`src/rtl/prio_arbiter_n_pkg.sv`:
```
// Shared types and helpers for the registered N-request priority arbiter.
package prio_arb_pkg;

    localparam int unsigned MAX_N = 64;

    typedef enum logic {
        ST_IDLE  = 1'b0,
        ST_GRANT = 1'b1
    } state_t;

    // One-hot vector with bit idx set; all zero when idx is outside 0..n-1.
    function automatic logic [MAX_N-1:0] idx_to_onehot(input int unsigned idx,
                                                       input int unsigned n);
        logic [MAX_N-1:0] v;
        v = MAX_N'(1) << idx;
        if (idx >= n) begin
            v = '0;
        end
        return v;
    endfunction

endpackage

```
`src/rtl/prio_arbiter_n_if.sv`:
```
// Request/grant bundle between requesters (master) and the arbiter (slave).
interface prio_arbiter_n_if #(
    parameter int unsigned N = 8
);
    localparam int unsigned W = $clog2(N);

    logic [N-1:0] req;
    logic         grant_ack;
    logic         grant_valid;
    logic [W-1:0] grant_idx;
    logic [N-1:0] grant_onehot;
    logic         idle;

    modport master (
        output req, grant_ack,
        input  grant_valid, grant_idx, grant_onehot, idle
    );

    modport slave (
        input  req, grant_ack,
        output grant_valid, grant_idx, grant_onehot, idle
    );
endinterface

```
`src/rtl/prio_enc_n.sv`:
```
// Combinational N-to-W priority encoder; highest set index wins.
module prio_enc_n #(
    parameter int unsigned N = 8,
    localparam int unsigned W = $clog2(N)
) (
    input  logic [N-1:0] in_c,
    output logic [W-1:0] idx_c,
    output logic         any_c
);

    // Later (higher) indices overwrite earlier ones.
    always_comb begin
        idx_c = '0;
        any_c = 1'b0;
        for (int unsigned i = 0; i < N; i++) begin
            if (in_c[W'(i)]) begin
                idx_c = W'(i);
                any_c = 1'b1;
            end
        end
    end

endmodule

```
`src/rtl/prio_arbiter_n.sv`:
```
// Registered N-request priority arbiter holding each grant until acknowledged.
// Build option: define PRIO_ARB_RR_EN for round-robin selection; otherwise
// fixed priority (highest index wins).
module prio_arbiter_n
    import prio_arb_pkg::*;
#(
    parameter int unsigned N = 8
) (
    input  logic             clk,
    input  logic             rst_n,
    prio_arbiter_n_if.slave  bus
);

    localparam int unsigned W = $clog2(N);

    state_t       state_q, state_d;
    logic         grant_valid_q, grant_valid_d;
    logic [W-1:0] grant_idx_q, grant_idx_d;
    logic [N-1:0] grant_onehot_q, grant_onehot_d;
    logic         idle_q;

    logic [N-1:0] cand_c;
    logic [N-1:0] enc_in_c;
    logic [W-1:0] enc_idx_c;
    logic         enc_any_c;
    logic [W-1:0] win_idx_c;

    // Candidate set: the current grant is masked out on an ack cycle.
    always_comb begin
        cand_c = bus.req;
        if (state_q == ST_GRANT && bus.grant_ack) begin
            cand_c = bus.req & ~grant_onehot_q;
        end
    end

`ifdef PRIO_ARB_RR_EN
    logic [W-1:0] ptr_q, ptr_d;

    // Rotate so that ptr lands on the encoder's top (highest-priority) bit.
    always_comb begin
        int unsigned s;
        s        = 0;
        enc_in_c = '0;
        for (int unsigned j = 0; j < N; j++) begin
            s = 32'(ptr_q) + j + 1;
            if (s >= N) begin
                s = s - N;
            end
            enc_in_c[W'(j)] = cand_c[W'(s)];
        end
    end

    // Map the encoder's rotated index back to a requester index.
    always_comb begin
        int unsigned u;
        u = 32'(ptr_q) + 32'(enc_idx_c) + 1;
        if (u >= N) begin
            u = u - N;
        end
        win_idx_c = W'(u);
    end
`else
    assign enc_in_c  = cand_c;
    assign win_idx_c = enc_idx_c;
`endif

    prio_enc_n #(.N(N)) u_enc (
        .in_c  (enc_in_c),
        .idx_c (enc_idx_c),
        .any_c (enc_any_c)
    );

    // Next-state and next-grant logic.
    always_comb begin
        state_d        = state_q;
        grant_valid_d  = grant_valid_q;
        grant_idx_d    = grant_idx_q;
        grant_onehot_d = grant_onehot_q;
`ifdef PRIO_ARB_RR_EN
        ptr_d          = ptr_q;
`endif
        if ((state_q == ST_IDLE) || bus.grant_ack) begin
            if (enc_any_c) begin
                state_d        = ST_GRANT;
                grant_valid_d  = 1'b1;
                grant_idx_d    = win_idx_c;
                grant_onehot_d = N'(idx_to_onehot(32'(win_idx_c), N));
`ifdef PRIO_ARB_RR_EN
                ptr_d          = (win_idx_c == '0) ? W'(N - 1) : win_idx_c - W'(1);
`endif
            end else if (state_q == ST_GRANT) begin
                state_d        = ST_IDLE;
                grant_valid_d  = 1'b0;
                grant_idx_d    = '0;
                grant_onehot_d = '0;
            end
        end
    end

    // State and output registers.
    always_ff @(posedge clk or negedge rst_n) begin
        if (!rst_n) begin
            state_q        <= ST_IDLE;
            grant_valid_q  <= 1'b0;
            grant_idx_q    <= '0;
            grant_onehot_q <= '0;
            idle_q         <= 1'b1;
        end else begin
            state_q        <= state_d;
            grant_valid_q  <= grant_valid_d;
            grant_idx_q    <= grant_idx_d;
            grant_onehot_q <= grant_onehot_d;
            idle_q         <= ~|bus.req;
        end
    end

`ifdef PRIO_ARB_RR_EN
    // Round-robin pointer; reset value makes the first pick match fixed priority.
    always_ff @(posedge clk or negedge rst_n) begin
        if (!rst_n) begin
            ptr_q <= W'(N - 1);
        end else begin
            ptr_q <= ptr_d;
        end
    end
`endif

    assign bus.grant_valid  = grant_valid_q;
    assign bus.grant_idx    = grant_idx_q;
    assign bus.grant_onehot = grant_onehot_q;
    assign bus.idle         = idle_q;

endmodule

```
`src/flat_wrapper.sv`:
```
// flat-port wrapper written by rule: the top's interface ports become plain ports
module prio_arbiter_n_flat import prio_arb_pkg::*;
#(
    parameter int unsigned N = 8
)
  (clk, rst_n, bus_req, bus_grant_ack, bus_grant_valid, bus_grant_idx, bus_grant_onehot, bus_idle);
  prio_arbiter_n_if #(.N(N)) bus_i ();
  input  logic clk;
  input  logic rst_n;
  input wire logic [$bits(bus_i.req)-1:0] bus_req;
  input wire logic [$bits(bus_i.grant_ack)-1:0] bus_grant_ack;
  output wire logic [$bits(bus_i.grant_valid)-1:0] bus_grant_valid;
  output wire logic [$bits(bus_i.grant_idx)-1:0] bus_grant_idx;
  output wire logic [$bits(bus_i.grant_onehot)-1:0] bus_grant_onehot;
  output wire logic [$bits(bus_i.idle)-1:0] bus_idle;
  assign bus_i.req = bus_req;
  assign bus_i.grant_ack = bus_grant_ack;
  assign bus_grant_valid = bus_i.grant_valid;
  assign bus_grant_idx = bus_i.grant_idx;
  assign bus_grant_onehot = bus_i.grant_onehot;
  assign bus_idle = bus_i.idle;
  prio_arbiter_n #(.N(N)) u_core (.clk(clk), .rst_n(rst_n), .bus(bus_i));
endmodule
```
`config.mk`:
```
export PLATFORM = ihp-sg13g2
export DESIGN_NAME = prio_arbiter_n_flat
export DESIGN_NICKNAME = d
export VERILOG_FILES = /design/src/rtl/prio_arbiter_n_pkg.sv /design/src/rtl/prio_arbiter_n_if.sv /design/src/rtl/prio_enc_n.sv /design/src/rtl/prio_arbiter_n.sv /design/src/flat_wrapper.sv
export SDC_FILE = /design/constraint.sdc
export NUM_CORES = 1
export LEC_CHECK = 0
export BUFFER_PORTS_ARGS = -buffer_cell sg13g2_buf_2
export CORE_MARGIN = 35
export CORE_UTILIZATION = 30
export CTS_CLUSTER_SIZE = 5
export DETAILED_ROUTE_END_ITERATION = 10
export PLACE_DENSITY = 0.55
export SLEW_MARGIN = 15
export SYNTH_ARGS = -nofsm -noshare
export SYNTH_HDL_FRONTEND = slang
export SYNTH_SLANG_ARGS = --single-unit
```
`constraint.sdc`:
```
create_clock -name clk -period 1.6 [get_ports clk]
set_input_delay 0.08 -clock clk [delete_from_list [all_inputs] [get_ports clk]]
set_output_delay 0.08 -clock clk [all_outputs]
set_load 0.02 [all_outputs]
```
# Word level (Yosys, flattened, before mapping)
# Index checks and enable logic that the tools add are counted.
[totals]
wordCells = 38
reg_bits = 14
output_inout_bits = 13
in_bits = 11
[op_classes]
mux = 23
reduce_logical = 6
bitwise = 3
shifts = 1
[op_table]
columns = ["cell", "n"]
rows = [
  ["$mux 3", 8],
  ["$mux 8", 3],
  ["$mux 1", 12],
  ["$and 8x8->8", 1],
  ["$not 8->8", 1],
  ["$reduce_or 8->1", 1],
  ["$shl 1x3->8 const A", 1],
  ["$reduce_and 2->1", 1],
  ["$reduce_bool 2->1", 1],
  ["$logic_and 1x1->1", 1],
  ["$logic_not 1->1", 1],
  ["$logic_or 1x1->1", 1],
  ["$not 1->1", 1],
]

# Depth between registers and ports, before layout
# Gate-level depths: netlist (run 1).
[logic_depth]
depth_word = 13
ltp_mapped = 7
ltp_nobuf = 5

# Hierarchy
# A second synthesis (run 1) with hierarchy kept.
[hier_totals]
cells_unflattened = 94
hier_area_um2 = 1442.4
[modules_own_cells]
columns = ["module", "area_each_um2", "seq_area_each_um2", "n_inst", "cells_each"]
rows = [
  ["prio_arbiter_n", 1328.1, 685.8, 1, 82],
  ["prio_enc_n", 114.3, 0.0, 1, 12],
]

# Least setup slack after synthesis (run 1)
# OpenSTA, ideal clock, no wires.
[synth_path]
path_type = "register to register"
startpoint = "register u_core.grant_onehot_q[6] (netlist: u_core.bus.grant_onehot[6])"
endpoint = "register u_core.grant_idx_q[1] (netlist: u_core.bus.grant_idx[1])"
synth_period_minus_slack_ns = 1.182
path_stages_with_launch = 7
path_buffers = 1
required_time_ns = 1.478
slack_ns = 0.418
arrival_time_ns = 1.060
setup_ns = 0.122
path_cell_list = "dfrbpq_1 nand3_1 a22oi_1 buf_1 nand4_1 nand2_2 mux2_1"
[synth_between]
elab_chain_len = 7
elab_cells_between_ends = 10
classes_between = "mux: 6; bitwise: 2; reduce/logical: 2"
[synth_lines]
columns = ["item", "line", "rtl"]
rows = [
  ["start, declared", "prio_arbiter_n.sv:19", "logic [N-1:0] grant_onehot_q, grant_onehot_d;"],
  ["start signal, assigned", "prio_arbiter_n.sv:112", "grant_onehot_q <= grant_onehot_d;"],
  ["$not 8->8 (*)", "prio_arbiter_n.sv:32", "cand_c = bus.req & ~grant_onehot_q;"],
  ["$and 8x8->8 (*)", "prio_arbiter_n.sv:32", ""],
  ["$mux 8 (*)", "prio_arbiter_n.sv:31", "if (state_q == ST_GRANT && bus.grant_ack) begin"],
  ["$mux 1 (2 in a row)", "prio_enc_n.sv:16", "if (in_c[W'(i)]) begin"],
  ["$reduce_bool 2->1 (no source line)", "n/a", ""],
  ["$reduce_and 2->1 (no source line)", "n/a", ""],
  ["end signal, assigned", "prio_arbiter_n.sv:111", "grant_idx_q <= grant_idx_d;"],
  ["end, declared", "prio_arbiter_n.sv:18", "logic [W-1:0] grant_idx_q, grant_idx_d;"],
]
# Mark *: on every way between the ends. The rest lies on a longest branch, timed or not.
# A chain may end at the register's enable or synchronous reset.

# Worst setup path in the final report (run 1)
[layout_path]
startpoint = "register u_core.state_q"
endpoint = "register u_core.grant_onehot_q[7] (netlist: u_core.bus.grant_onehot[7])"
[layout_between]
elab_chain_len = 12
elab_cells_between_ends = 23
classes_between = "shift: 1; mux: 17; bitwise: 1; reduce/logical: 4"
[layout_lines]
columns = ["item", "line", "rtl"]
rows = [
  ["start, declared", "prio_arbiter_n.sv:16", "state_t state_q, state_d;"],
  ["start signal, assigned", "prio_arbiter_n.sv:109", "state_q <= state_d;"],
  ["$logic_and 1x1->1", "prio_arbiter_n.sv:31", ""],
  ["$mux 8", "prio_arbiter_n.sv:31", ""],
  ["$mux 1 (8 in a row)", "prio_enc_n.sv:16", ""],
  ["$reduce_bool 2->1 (no source line)", "n/a", ""],
  ["$reduce_and 2->1 (no source line)", "n/a", ""],
]
# Several ways; a longest one is shown, not always the timed one.

==> impl.org, run 1 <==
** Setup path
- STA classifies the critical path startpoint as a register.
- Data on the critical path arrives at its endpoint at 1490 ps.
- By startpoint and endpoint, the worst setup path is classified as register to register.
- Most numerous cell on the critical path :: buf_1
- In this run the worst path has a maximum fanout of 7.
- Traced cell by cell, the critical path runs through buf_1 -> nand3_1 -> a22oi_1 -> nand4_1 -> nand2_2 -> buf_1 -> a21o_1.
- Maximum cell stage delay along the critical path :: 260 ps
- Worst Path Required :: 1670 ps
- Worst Path Buf+Inv :: 2
- Cell type of the slowest stage on the worst timing path :: dfrbpq_1
- The kind of cell with the highest combined delay along the critical path is simple AND/OR/NAND/NOR gates.
- Kind of capture point of the worst setup path :: register
- Across all register-to-register paths, the minimum setup slack is 180 ps.

** Yosys
- Yosys top cell area share :: 48.3%
- Largest cells by area after synthesis :: dfrbpq_1, a21o_1, a22oi_1
- Summed over all instances, the cell type with the most area after synthesis is dfrbpq_1.
- Synthesized instance count :: 88
- Cell variety after synth :: 21
- Commonest register cell after synthesis :: dfrbpq_1
- A synthesized cell averages 16.1 sq um.
- The mapped netlist covers 0.00142 sq mm.
- The number of nets in the synthesized netlist is 99.
- Synthesis warning total :: 1
- After synthesis the netlist holds a flip-flop and latch count of 14.
- Post-synthesis sequential area ratio :: 48.3%

** Timing
- For the final routed database, the setup TNS stands at 0 ps.
- Setup repair after global routing left no endpoint under its margin.
- The number of max-slew violations in the final report was 0.
- Setup violations remaining at the end of the flow were counted as 0.
- Maximum clock frequency :: 704 MHz
- In the finished design, the share of the clock period the worst path needs comes to 88.7%.
- Pins over their fanout limit :: 0
- For the pin with the worst max-slew slack, the measured transition is 396 ps.
- Clock tree skew after final layout :: 3.10 ps
- Shortest period the worst path allows :: 1420 ps
- Final hold violation count :: 0
- Setup slack closes at 180 ps.
- Remaining max-slew budget at the tightest pin :: 84.2%

** Clock network
- Hold_buf cts :: 0
- After clock tree synthesis, the clock-pin slew on the worst setup and hold paths is 80 ps.
- Number of H-tree levels :: 1
- No sink is reached through more buffers than the 2 on the longest clock path.
- TritonCTS built the clock tree.
- Clock buffer count from CTS :: 3
- Clock latency of the later-clocked register in the worst-skew pair :: 180 ps
- The clock drives 14 sinks.
- Number of gates given a new drive strength after cts :: 0
- Count of buffers added by post-CTS timing repair for setup :: 0
- Clock tree synthesis selected as its root buffer the cell buf_2.

** Detailed routing
- Number of design-rule violations left by the first detailed-router iteration :: 35
- Antenna violation net count after detailed routing :: 0
- Total length of routed Metal4 wires :: 26 um
- The detailed router put a total of 1810 um of wire on Metal2.
- Routed wire length per instance :: 30.3 um
- Routed wl Metal3 :: 1770 um
- Post-route DRC violation count :: 0
- The routed layout has 743 vias.
- Via/cell ratio :: 6.24
- After detailed routing, no signal wire sits above Metal4.
- Final Routed Wirelength :: 3610 um
- Total iterations of the first detailed-routing run :: 2

** Layout
- Most common library cell in the layout ignoring fill and taps :: buf_2
- Of the cells placed in the final design, the portion with a size suffix greater than 1 is 22.7%.
- Cells fill 38.0% of the core in the end.
- Count of nets after finishing :: 132
- Non-Filler Instances :: 119
- From synthesis to final layout, the design area changed by 17.9%.
- Most used cells in the layout excluding fill and tap cells :: buf_2, dfrbpq_1, a21o_1, nand3_1, buf_1
- The layout has 295 filler cells.
- Summed area of non-filler cells in the final layout :: 0.00167 sq mm
- Ant diodes :: 0

** Floorplanning
- Pin placement for this block handled 24 I/O pins.
- Number of rows created at floorplan :: 17
- Tap insertion was completed with 0 tapcells.
- In this run the vertical extent of the chip is 139 um.
- Horizontal die dimension :: 139 um
- Core Area :: 0.00441 sq mm
- For this configuration, the core starts out at a cell density of 32.2%.
- The floorplan step defined a die boundary enclosing 0.0193 sq mm.

** Outcome
- The flow ran to the end, and the final reports show no timing, DRC or antenna violations.

** Place
- Placed wire-length estimate after detailed placement :: 3020 um
- Cell count after placement :: 116
- DP Worst Slack :: 214 ps
- Placed Area :: 0.00165 sq mm
- The count of buffers added on input and output ports is 23.
- Weighted congestion reported at the end of routability-driven placement :: 0.493

** Global route
- Number of antenna violations at the first check in global routing :: 0
- Entering global routing, the biggest net connects 9 pins.
- Remaining Overflow, GRT :: 0
- Global routing used 2.57% of the available tracks.
- First-pass GRT wire length :: 5510 um
- The number of global-route vias before repair was 800.

** Power and ir drop
- PD cells :: 414 mW/mm^2
- Static leakage :: 0.176 uW
- The worst-case IR drop observed on VDD is 7.65 mV.

** Run
- Across the run, the number of max-cap violations was 0.

** Min path
- Hold/Removal Path Class :: primary input to register
kinds of logic after synthesis:
| logic type | share of synthesized area, % |
|---|---|
| buffers and inverters | 5.49 |
| muxes | 1.28 |
| AOI/OAI and AO/OA | 20.2 |
| DFF | 48.3 |
| and+or+nand+nor | 24.8 |
final cells by class:
type	instances	area, sq um	share of cell area, %
multi-input combinational	64	657	39.2
sequential	14	686	41.0
clock buffer	3	27.2	1.63
timing repair buffer	31	267	15.9
inverter	7	38.1	2.28
sequential cells by signal, summed over array words and instances (netlist names):
register / cells
u_core.bus.grant_idx: 3
u_core.bus.grant_valid: 1
u_core.state_q: 1
u_core.bus.idle: 1
u_core.bus.grant_onehot: 8
cell usage after synthesis, types with 2 or more instances:
master and instances:
nand4_1 3, nor3_1 3, nor2b_1 2, inv_1 7
a21o_1 9, nor4_1 3, a21oi_1 5, a22oi_1 7
nand3_1 8, and2_1 6, dfrbpq_1 14, o21ai_1 4
nand2_1 7, and3_1 3
worst paths after layout:
kind	startpoint	endpoint	cells past startpoint
worst min-delay path	bus_req[2]	u_core.bus.idle$_DFF_PN1_	3
max in group asynchronous	rst_n	u_core.bus.grant_onehot[1]$_DFFE_PN0P_	2
min in group asynchronous	rst_n	u_core.bus.grant_onehot[3]$_DFFE_PN0P_	1
worst max register to register	u_core.state_q$_DFFE_PN0P_	u_core.bus.grant_onehot[7]$_DFFE_PN0P_	7
worst max-delay path	u_core.state_q$_DFFE_PN0P_	u_core.bus.grant_onehot[7]$_DFFE_PN0P_	7
worst min register to register	u_core.bus.grant_valid$_DFFE_PN0P_	u_core.bus.grant_valid$_DFFE_PN0P_	2
metal layers:
metal | vias to the layer above | GRT usage [%]
Metal5 | - | 0
Metal4 | 0 | 0
Metal3 | 6 | 4.78
Metal2 | 336 | 5.56
Metal1 | 401 | -
power by group:
group          switching, uW  internal, uW
combinational           59.0          38.5
sequential              9.27           477
clock                   70.6          37.9
worst reg2reg max path, stage delays in order, from the launching register on:
cell	delay (ps)
dfrbpq_1	260
buf_1	170
nand3_1	130
a22oi_1	140
nand4_1	230
nand2_2	140
buf_1	130
a21o_1	110
through the flow:
step                power, uW  hold slack (ps)
finish                    693             89.9
global route              719             87.7
CTS                       702             80.1
detailed placement        596              274
global placement          596              277
floorplan                 548              177
Note: power is estimated with default switching activity, not from simulation.
==> inputs of run 2 (changes only) <==
--- a/config.mk
+++ b/config.mk
@@ -5,6 +5,7 @@
 export SDC_FILE = /design/constraint.sdc
 export NUM_CORES = 1
 export LEC_CHECK = 0
+export ABC_AREA = 1
 export BUFFER_PORTS_ARGS = -buffer_cell sg13g2_buf_2
 export CORE_MARGIN = 35
 export CORE_UTILIZATION = 30
==> run 2 against run 1 <==
Net effect:
- critical path depth increased by 3
- clock skew increased by 0.72 ps
- clock-buffer cell count unchanged
- sequential power increased by 3%
- worst setup slack got worse by 31 ps
- via count decreased by 1.9%
- die area decreased by 0.32%
- clock power decreased by 4%
- core utilization increased by 0.56 points
==> impl.org, run 2 <==
** Outcome
- Outcome :: completed

** Setup path
- The arrival time at the worst endpoint is 1500 ps (about the same).
- The signal on the critical path passes through nand2_2 -> buf_1 -> o21ai_1 -> nand2_1 -> nor2_2 -> nand2_1 -> nand2_2 -> nand2_2 -> buf_1 -> o21ai_1.
- FF-to-FF End :: u_core.bus.grant_onehot[5]$_DFFE_PN0P_
- Reg2Reg Setup Slack :: 150 ps (-30 ps)
- The highest fanout seen on the critical path is 7 (unchanged).
- Number of gates on the worst path with buffers counted :: 10 (+3)
- Setup crit start kind :: register
- Worst r2r src :: u_core.state_q$_DFFE_PN0P_
- Worst Path Required :: 1650 ps (-20 ps)
- Family of cells with the greatest summed delay on the critical path :: simple AND/OR/NAND/NOR gates
- Cell type of the slowest stage on the worst timing path :: dfrbpq_1
- Worst Path Buf+Inv :: 2 (unchanged)
- The worst setup path is of the register to register kind.
- Most numerous cell on the critical path :: nand2_2
- The worst setup path is captured at a register.
- The delay contributed by the slowest stage of the critical path came to 220 ps (-40 ps).
- Cell depth of the worst flop-to-flop path :: 10 (+3)

** Detailed routing
- Final Routed Wirelength :: 3290 um (-8.8%)
- The highest layer touched by signal routing is Metal4.
- Total iterations of the first detailed-routing run :: 4 (+2)
- Antenna violation net count after detailed routing :: 0 (unchanged)
- Post-route DRC violation count :: 0 (unchanged)
- The routed wire length per instance came to 23.8 um (-21%).
- The first-iteration detailed-routing DRC count was 14 (-60%).
- The total routed wire length on the Metal2 layer is 1510 um (-17%).
- The Metal4 wire length is 34 um (+31%).
- Via/cell ratio :: 5.28 (-15%)
- The total via count in the routed design came to 729 (-1.9%).
- Routed wl Metal3 :: 1750 um (-1.4%)

** Timing
- Pins over their fanout limit :: 0 (unchanged)
- The setup violation total in the final timing report is 0 (unchanged).
- The clock skew is 3.82 ps (+0.722 ps).
- Final hold violation count :: 0 (unchanged)
- Setup slack after layout :: 149 ps (-31.2 ps)
- The final-layout setup total negative slack was 0 ps (unchanged).
- Count of pins over their slew limit :: 0 (unchanged)
- Shortest period the worst path allows :: 1450 ps (+31.2 ps)
- Remaining max-slew budget at the tightest pin :: 91.3% (+7.1 points)
- Setup repair after global routing missed its margin :: false
- Slew at the pin closest to its max-slew limit :: 219 ps (-177 ps)
- The maximum achievable frequency is 689 MHz (-2.1%).
- Period utilization :: 90.7% (+1.9 points)

** Min path
- The depth of the worst hold-timing path was 3 (unchanged).
- The worst hold path belongs to the class primary input to register.
- Worst-case hold path end point :: u_core.bus.idle$_DFF_PN1_
- In this run the most critical hold path is launched from bus_req[3].

** Place
- The placed cell area is 0.00164 sq mm (-0.33%).
- The half-perimeter wire length after placement is 2820 um (-6.8%).
- Weighted congestion reported at the end of routability-driven placement :: 0.519 (+5.3%)
- The number of buffers added on ports is 23 (unchanged).
- The worst slack after detailed placement came to 141 ps (-72.6 ps).

** Global route
- The number of global-route vias before repair is 829 (+3.6%).
- Remaining Overflow, GRT :: 0 (unchanged)
- The global-route usage over all layers came to 2.34% (-0.23 points).
- Number of antenna violations at the first check in global routing :: 0 (unchanged)
- First-pass GRT wire length :: 5080 um (-7.8%)
- The largest net degree at the start of global routing was 9 (unchanged).

** Yosys
- Among all cell types in the netlist, the one instantiated most often is nand2_1.
- Number of nets produced by synthesis :: 117 (+18%)
- Post-synthesis average cell area :: 13.3 sq um (-18%)
- The count of different cell masters after synthesis was 14 (-33%).
- Most common library cells after synthesis :: nand2_1, dfrbpq_1, inv_1
- The top cell type's share of synthesized area is 48.6% (+0.30 points).
- Cell accounting for the most synthesized area :: dfrbpq_1
- The summed instance area of the synthesized netlist came to 0.00141 sq mm (-0.64%).
- Post-synthesis sequential area ratio :: 48.6% (+0.30 points)
- In the synthesized netlist the dominant register cell turns out to be dfrbpq_1.
- The count of synthesis-stage warnings from yosys came to 1 (unchanged).
- The gate count of the mapped netlist came to 106 (+20%).
- Largest cells by area after synthesis :: dfrbpq_1, nand2_1, nand3_1
- The flip-flop and latch count after synthesis came to 14 (unchanged).

** Power and ir drop
- The static leakage was 0.172 uW (-2.1%).
- IR Drop Worst-Case VDD :: 2.45 mV (-68%)
- The power per cell area is 429 mW/mm^2 (+3.8%).

** Layout
- The footprint of the flip-flops and latches is 686 sq um (unchanged).
- Ant diodes :: 0 (unchanged)
- Multi-input logic area :: 631 sq um (-3.9%)
- The flip-flop count of the largest register after layout was 8 (unchanged).
- FILL cells :: 296 (+0.34%)
- The layout net count came to 151 (+14%).
- Compared with the post-synthesis result, the final layout area differs by 19.5%.
- The share of cells above drive strength 1 came to 22.5% (-0.23 points).
- Most used cells in the layout excluding fill and tap cells :: nand2_1, buf_2, inv_1, dfrbpq_1, nand3_1
- Summed area of non-filler cells in the final layout :: 0.00169 sq mm (+0.76%)
- The library cell used most frequently in the layout, excluding fill and tap cells, is nand2_1.

** Floorplanning
- DIE AREA :: 0.0192 sq mm (-0.32%)
- Die Y :: 139 um (-0.16%)
- The core outline area came to 0.00438 sq mm (-0.70%).
- Horizontal die dimension :: 139 um (-0.16%)
- The total I/O pin count came to 24 (unchanged).
- The count of standard-cell rows is 17 (unchanged).
- The total number of tap cells came to 0 (unchanged).
- Initial Utilization :: 32.2% (about the same)

** Clock network
- The clock-pin slew of the registers on the worst-case setup and hold paths came to 80 ps (about the same).
- Hold_buf cts :: 0 (unchanged)
- TritonCTS clock tree :: built
- Buffer type at the clock tree root :: buf_2
- # clock sinks :: 14 (unchanged)
- Clock latency of the later-clocked register in the worst-skew pair :: 170 ps (about the same)
- Number of H-tree levels :: 1 (unchanged)
- Clock buffer count from CTS :: 3 (unchanged)
- The buffer levels on the longest clock path is 2 (unchanged).

** Run
- Max-cap violations :: 0 (unchanged)
[run 2: cell count changes after synthesis, sizes merged, moves of 6 or more]
cell   before  now
a21o        9    0
a22oi       7    0
and2        6    0
inv         7   14
nand2       8   36
nor2        0    8
[run 2: layer usage]
metal   up-vias  track usage [%]
Metal4        0                0
Metal3        6             4.72
Metal5        -                0
Metal2      313             4.60
Metal1      410                -
[run 2: how the worst max path moves through the flow]
stage	start	end
3_3_place_gp	u_core.state_q$_DFFE_PN0P_	u_core.bus.grant_onehot[6]$_DFFE_PN0P_
2_1_floorplan	u_core.state_q$_DFFE_PN0P_	u_core.bus.grant_onehot[0]$_DFFE_PN0P_
3_5_place_dp	u_core.state_q$_DFFE_PN0P_	u_core.bus.grant_onehot[5]$_DFFE_PN0P_
6_report	u_core.state_q$_DFFE_PN0P_	u_core.bus.grant_onehot[5]$_DFFE_PN0P_
5_1_grt	u_core.state_q$_DFFE_PN0P_	u_core.bus.grant_onehot[5]$_DFFE_PN0P_
4_1_cts	u_core.state_q$_DFFE_PN0P_	u_core.bus.grant_onehot[5]$_DFFE_PN0P_
[run 2: timing repair]
| action | 4_1_cts | 5_1_grt |
|---|---|---|
| endpoints found under the setup margin | 0 | 8 |
| gates resized for setup | 0 | 1 |
| setup buffers | 0 | 2 |
| endpoints found under the hold margin | 0 | 0 |
[run 2: per-stage QoR]
stage                     hold WS [ps]  total power (uW)  instances  util [%]
after floorplan                    177               576        106         -
after global placement             275               630        133      37.5
after detailed placement           277               629        133      37.5
after CTS                         88.8               731        136      38.1
after global routing              90.6               754        138      38.5
final                             96.0               724        138      38.5
[run 2: final cells by class]
class / count / area share (%)
inverters: 14 / 4.52
clock buffers: 3 / 1.61
multi-input cells: 76 / 37.4
flip-flops and latches: 14 / 40.6
repair buffers: 31 / 15.8
[run 2: cells by family (layout without fill, tap and decap cells)]
logic type	Yosys count	in the layout	synth area share [%]
AOI/OAI and AO/OA	12	12	7.71
and+or+nand+nor	64	64	36.8
buffers and inverters	16	48	6.94
DFF	14	14	48.6
[run 2: worst reg2reg max path, stage by stage, from the launching register on]
cell and delay [ps]:
dfrbpq_1 220, nand2_2 120, buf_1 120, o21ai_1 170
nand2_1 110, nor2_2 110, nand2_1 80, nand2_2 80
nand2_2 90, buf_1 130, o21ai_1 110
[run 2: report_power, final]
| group | switching, uW | internal [uW] |
|---|---|---|
| Clock | 67.3 | 37.8 |
| Combinational | 75.6 | 43.8 |
| Sequential | 9.66 | 490 |
==> inputs of run 3 (changes only) <==
--- a/config.mk
+++ b/config.mk
@@ -12,6 +12,7 @@
 export CTS_CLUSTER_SIZE = 5
 export DETAILED_ROUTE_END_ITERATION = 10
 export PLACE_DENSITY = 0.55
+export RECOVER_POWER = 100
 export SLEW_MARGIN = 15
 export SYNTH_ARGS = -nofsm -noshare
 export SYNTH_HDL_FRONTEND = slang
==> run 3 against run 2 <==
Net effect:
- total power down 0.61%
- fmax shrank 0.29%
- register-to-register slack about the same
- global-route usage is the same
- clock skew is essentially flat
- die area did not move
- sequential power about the same
- critical path type unchanged
- largest power group unchanged
- highest routed layer unchanged
==> impl.org, run 3 (synthesis results as in run 2) <==
** Setup path
- In this design, the critical path's most frequently occurring cell is nand2_2.
- Data arrival at the endpoint of the critical path :: 1500 ps (about the same)
- Kind of capture point of the worst setup path :: register
- The critical path required time came to 1650 ps (about the same).
- Worst Path Max Fanout :: 7 (unchanged)
- Critical path class :: register to register
- Ordered list of cells on the worst path :: nand2_2 -> buf_1 -> o21ai_1 -> nand2_1 -> nor2_2 -> nand2_1 -> nand2_2 -> nand2_2 -> buf_1 -> o21ai_1
- The delay contributed by the slowest stage of the critical path is 220 ps (about the same).
- STA classifies the critical path startpoint as a register.
- Cell depth of the worst flop-to-flop path :: 10 (unchanged)
- Cell type of the slowest stage on the worst timing path :: dfrbpq_1

** Timing
- Setup repair after global routing left no endpoint under its margin.
- The final critical delay including setup and external delays is 1450 ps (+4.16 ps).
- The clock skew is 3.96 ps (+0.133 ps).
- Period utilization :: 90.9% (+0.26 points)
- The number of max-slew violations in the final report is 0 (unchanged).
- The maximum achievable frequency was 687 MHz (-0.29%).
- Final TNS setup :: 0 ps (unchanged)
- The worst slew slack as a fraction of its limit is 91.1% (-0.18 points).
- Setup-violating endpoint count in the final report :: 0 (unchanged)
- Pins over their fanout limit :: 0 (unchanged)
- Final hold violation count :: 0 (unchanged)
- Slew at the pin closest to its max-slew limit :: 224 ps (+4.47 ps)

** Clock network
- Reg clk slew, reported paths :: 80 ps (about the same)
- Clock buffer count from CTS :: 3 (unchanged)
- Max Buffers Root-to-Sink :: 2 (unchanged)
- Clock latency of the later-clocked register in the worst-skew pair :: 180 ps (about the same)
- Number of H-tree levels :: 1 (unchanged)
- The tree is rooted in a buf_2.
- The clock sink count was 14 (unchanged).
- TritonCTS built the clock tree.

** Layout
- Flip-flop count of the largest register after layout :: 8 (unchanged)
- Non-Filler Instances :: 138 (unchanged)
- Growth of design area from synthesis to finish :: 17.6%
- Most used cells in the layout excluding fill and tap cells :: nand2_1, buf_1, inv_1, dfrbpq_1, nand3_1
- The number of antenna diodes was 0 (unchanged).
- Share of post-route cells with drive strength above 1 :: 11.6% (-11 points)
- Most common library cell in the layout ignoring fill and taps :: nand2_1
- The layout net count came to 151 (unchanged).

** Run
- Max-cap violations :: 0 (unchanged)

** Global route
- Remaining Overflow, GRT :: 0 (unchanged)
- First-pass GRT wire length :: 5080 um (unchanged)
- Via count of the first global-routing pass :: 829 (unchanged)
- The largest net degree at the start of global routing was 9 (unchanged).
- Number of antenna violations at the first check in global routing :: 0 (unchanged)
- Overall global routing resource usage :: 2.34% (unchanged)

** Detailed routing
- The number of routed nets with antenna violations is 0 (unchanged).
- Metal2 WL :: 1510 um (about the same)
- The total iterations of the first detailed-routing run was 3 (-1).
- Number of design-rule violations left by the first detailed-router iteration :: 14 (unchanged)
- Routed wire length per instance :: 23.8 um (about the same)
- The via density per instance was 5.27 (-0.27%).
- The Metal4 wire length came to 25 um (-26%).
- Post-route DRC violation count :: 0 (unchanged)
- Vias after detailed routing :: 727 (-0.27%)
- The detailed-route wire length came to 3290 um (about the same).
- The amount of wire on Metal3 after detailed routing is 1750 um (+0.29%).

** Power and ir drop
- PD cells :: 434 mW/mm^2 (+1.0%)
- The static leakage came to 0.174 uW (+0.93%).
- The maximum vdd drop is 2.72 mV (+11%).

** Outcome
- The run finished with clean final reports.

** Place
- The half-perimeter wire length after placement was 2820 um (unchanged).
- The weighted congestion reported at the end of routability-driven placement came to 0.519 (unchanged).
- Port Buffers :: 23 (unchanged)
- The placed instance count was 133 (unchanged).

** Floorplanning
- Core Area :: 0.00438 sq mm (unchanged)
- The count of standard-cell rows came to 17 (unchanged).
- Tap cells :: 0 (unchanged)
- The overall die height came to 139 um (unchanged).
- Horizontal die dimension :: 139 um (unchanged)
- The total I/O pin count is 24 (unchanged).
- Initial Utilization :: 32.2% (unchanged)
- The area of the die was 0.0192 sq mm (unchanged).

** Min path
- The min-delay analysis places its worst path in the category primary input to register.
- Instance count along the most critical hold path :: 3 (unchanged)
[run 3: cell count changes in the layout (fill, tap and decap cells not counted)]
cell	change
buf_1	+15
buf_2	-15
[run 3: layout make-up]
cell class / count / area [sq um]
fillers: 296 / 2720
inverters: 14 / 76.2
clock buffers: 3 / 27.2
repair buffers: 31 / 240
multi-input cells: 76 / 631
flip-flops and latches: 14 / 686
[run 3: path summary, 6_finish.rpt]
path	startpoint	endpoint	slack (ps)
setup / recovery	u_core.state_q$_DFFE_PN0P_	u_core.bus.grant_onehot[5]$_DFFE_PN0P_	150
hold / removal	bus_req[3]	u_core.bus.idle$_DFF_PN1_	90
setup reg to reg	u_core.state_q$_DFFE_PN0P_	u_core.bus.grant_onehot[5]$_DFFE_PN0P_	150
hold reg to reg	u_core.bus.grant_idx[0]$_DFFE_PN0P_	u_core.bus.grant_idx[0]$_DFFE_PN0P_	310
max in group asynchronous	rst_n	u_core.bus.grant_onehot[0]$_DFFE_PN0P_	1090
min in group asynchronous	rst_n	u_core.bus.grant_onehot[6]$_DFFE_PN0P_	210
[run 3: per-stage QoR]
step,area [sq um],hold WS (ps),total power (uW),util [%],setup WS [ps]
floorplan,1410,177,576,-,518
global placement,1640,275,630,37.5,204
detailed placement,1640,277,629,37.5,141
CTS,1670,88.8,731,38.1,108
global route,1660,90.6,749,37.9,1.54
finish,1660,93.7,720,37.9,145
[run 3: what timing repair did]
action / in CTS / in global routing
gates resized for setup: 0 / 1
endpoints found under the setup margin: 0 / 8
setup buffers: 0 / 2
hold buffers: 0 / 0
[run 3: metal layers]
metal / up-vias / part of all wire, % / track usage (%)
Metal1: 410 / - / -
Metal3: 2 / 53 / 4.72
Metal2: 315 / 46 / 4.60
Metal4: 0 / 0.76 / 0
Metal5: - / 0 / 0
[run 3: where the power goes]
part	total, uW	internal [uW]	switching, uW
registers	499	490	9.45
logic	114	38.4	75.6
clock network	107	37.9	68.6
total	720	566	154
[run 3: worst max-delay path: cells and delay by family (launching register included)]
kind / cells / cell delay [ps]
compound gates: 2 / 280
flops: 1 / 220
buf+inv: 2 / 250
simple gates: 6 / 590
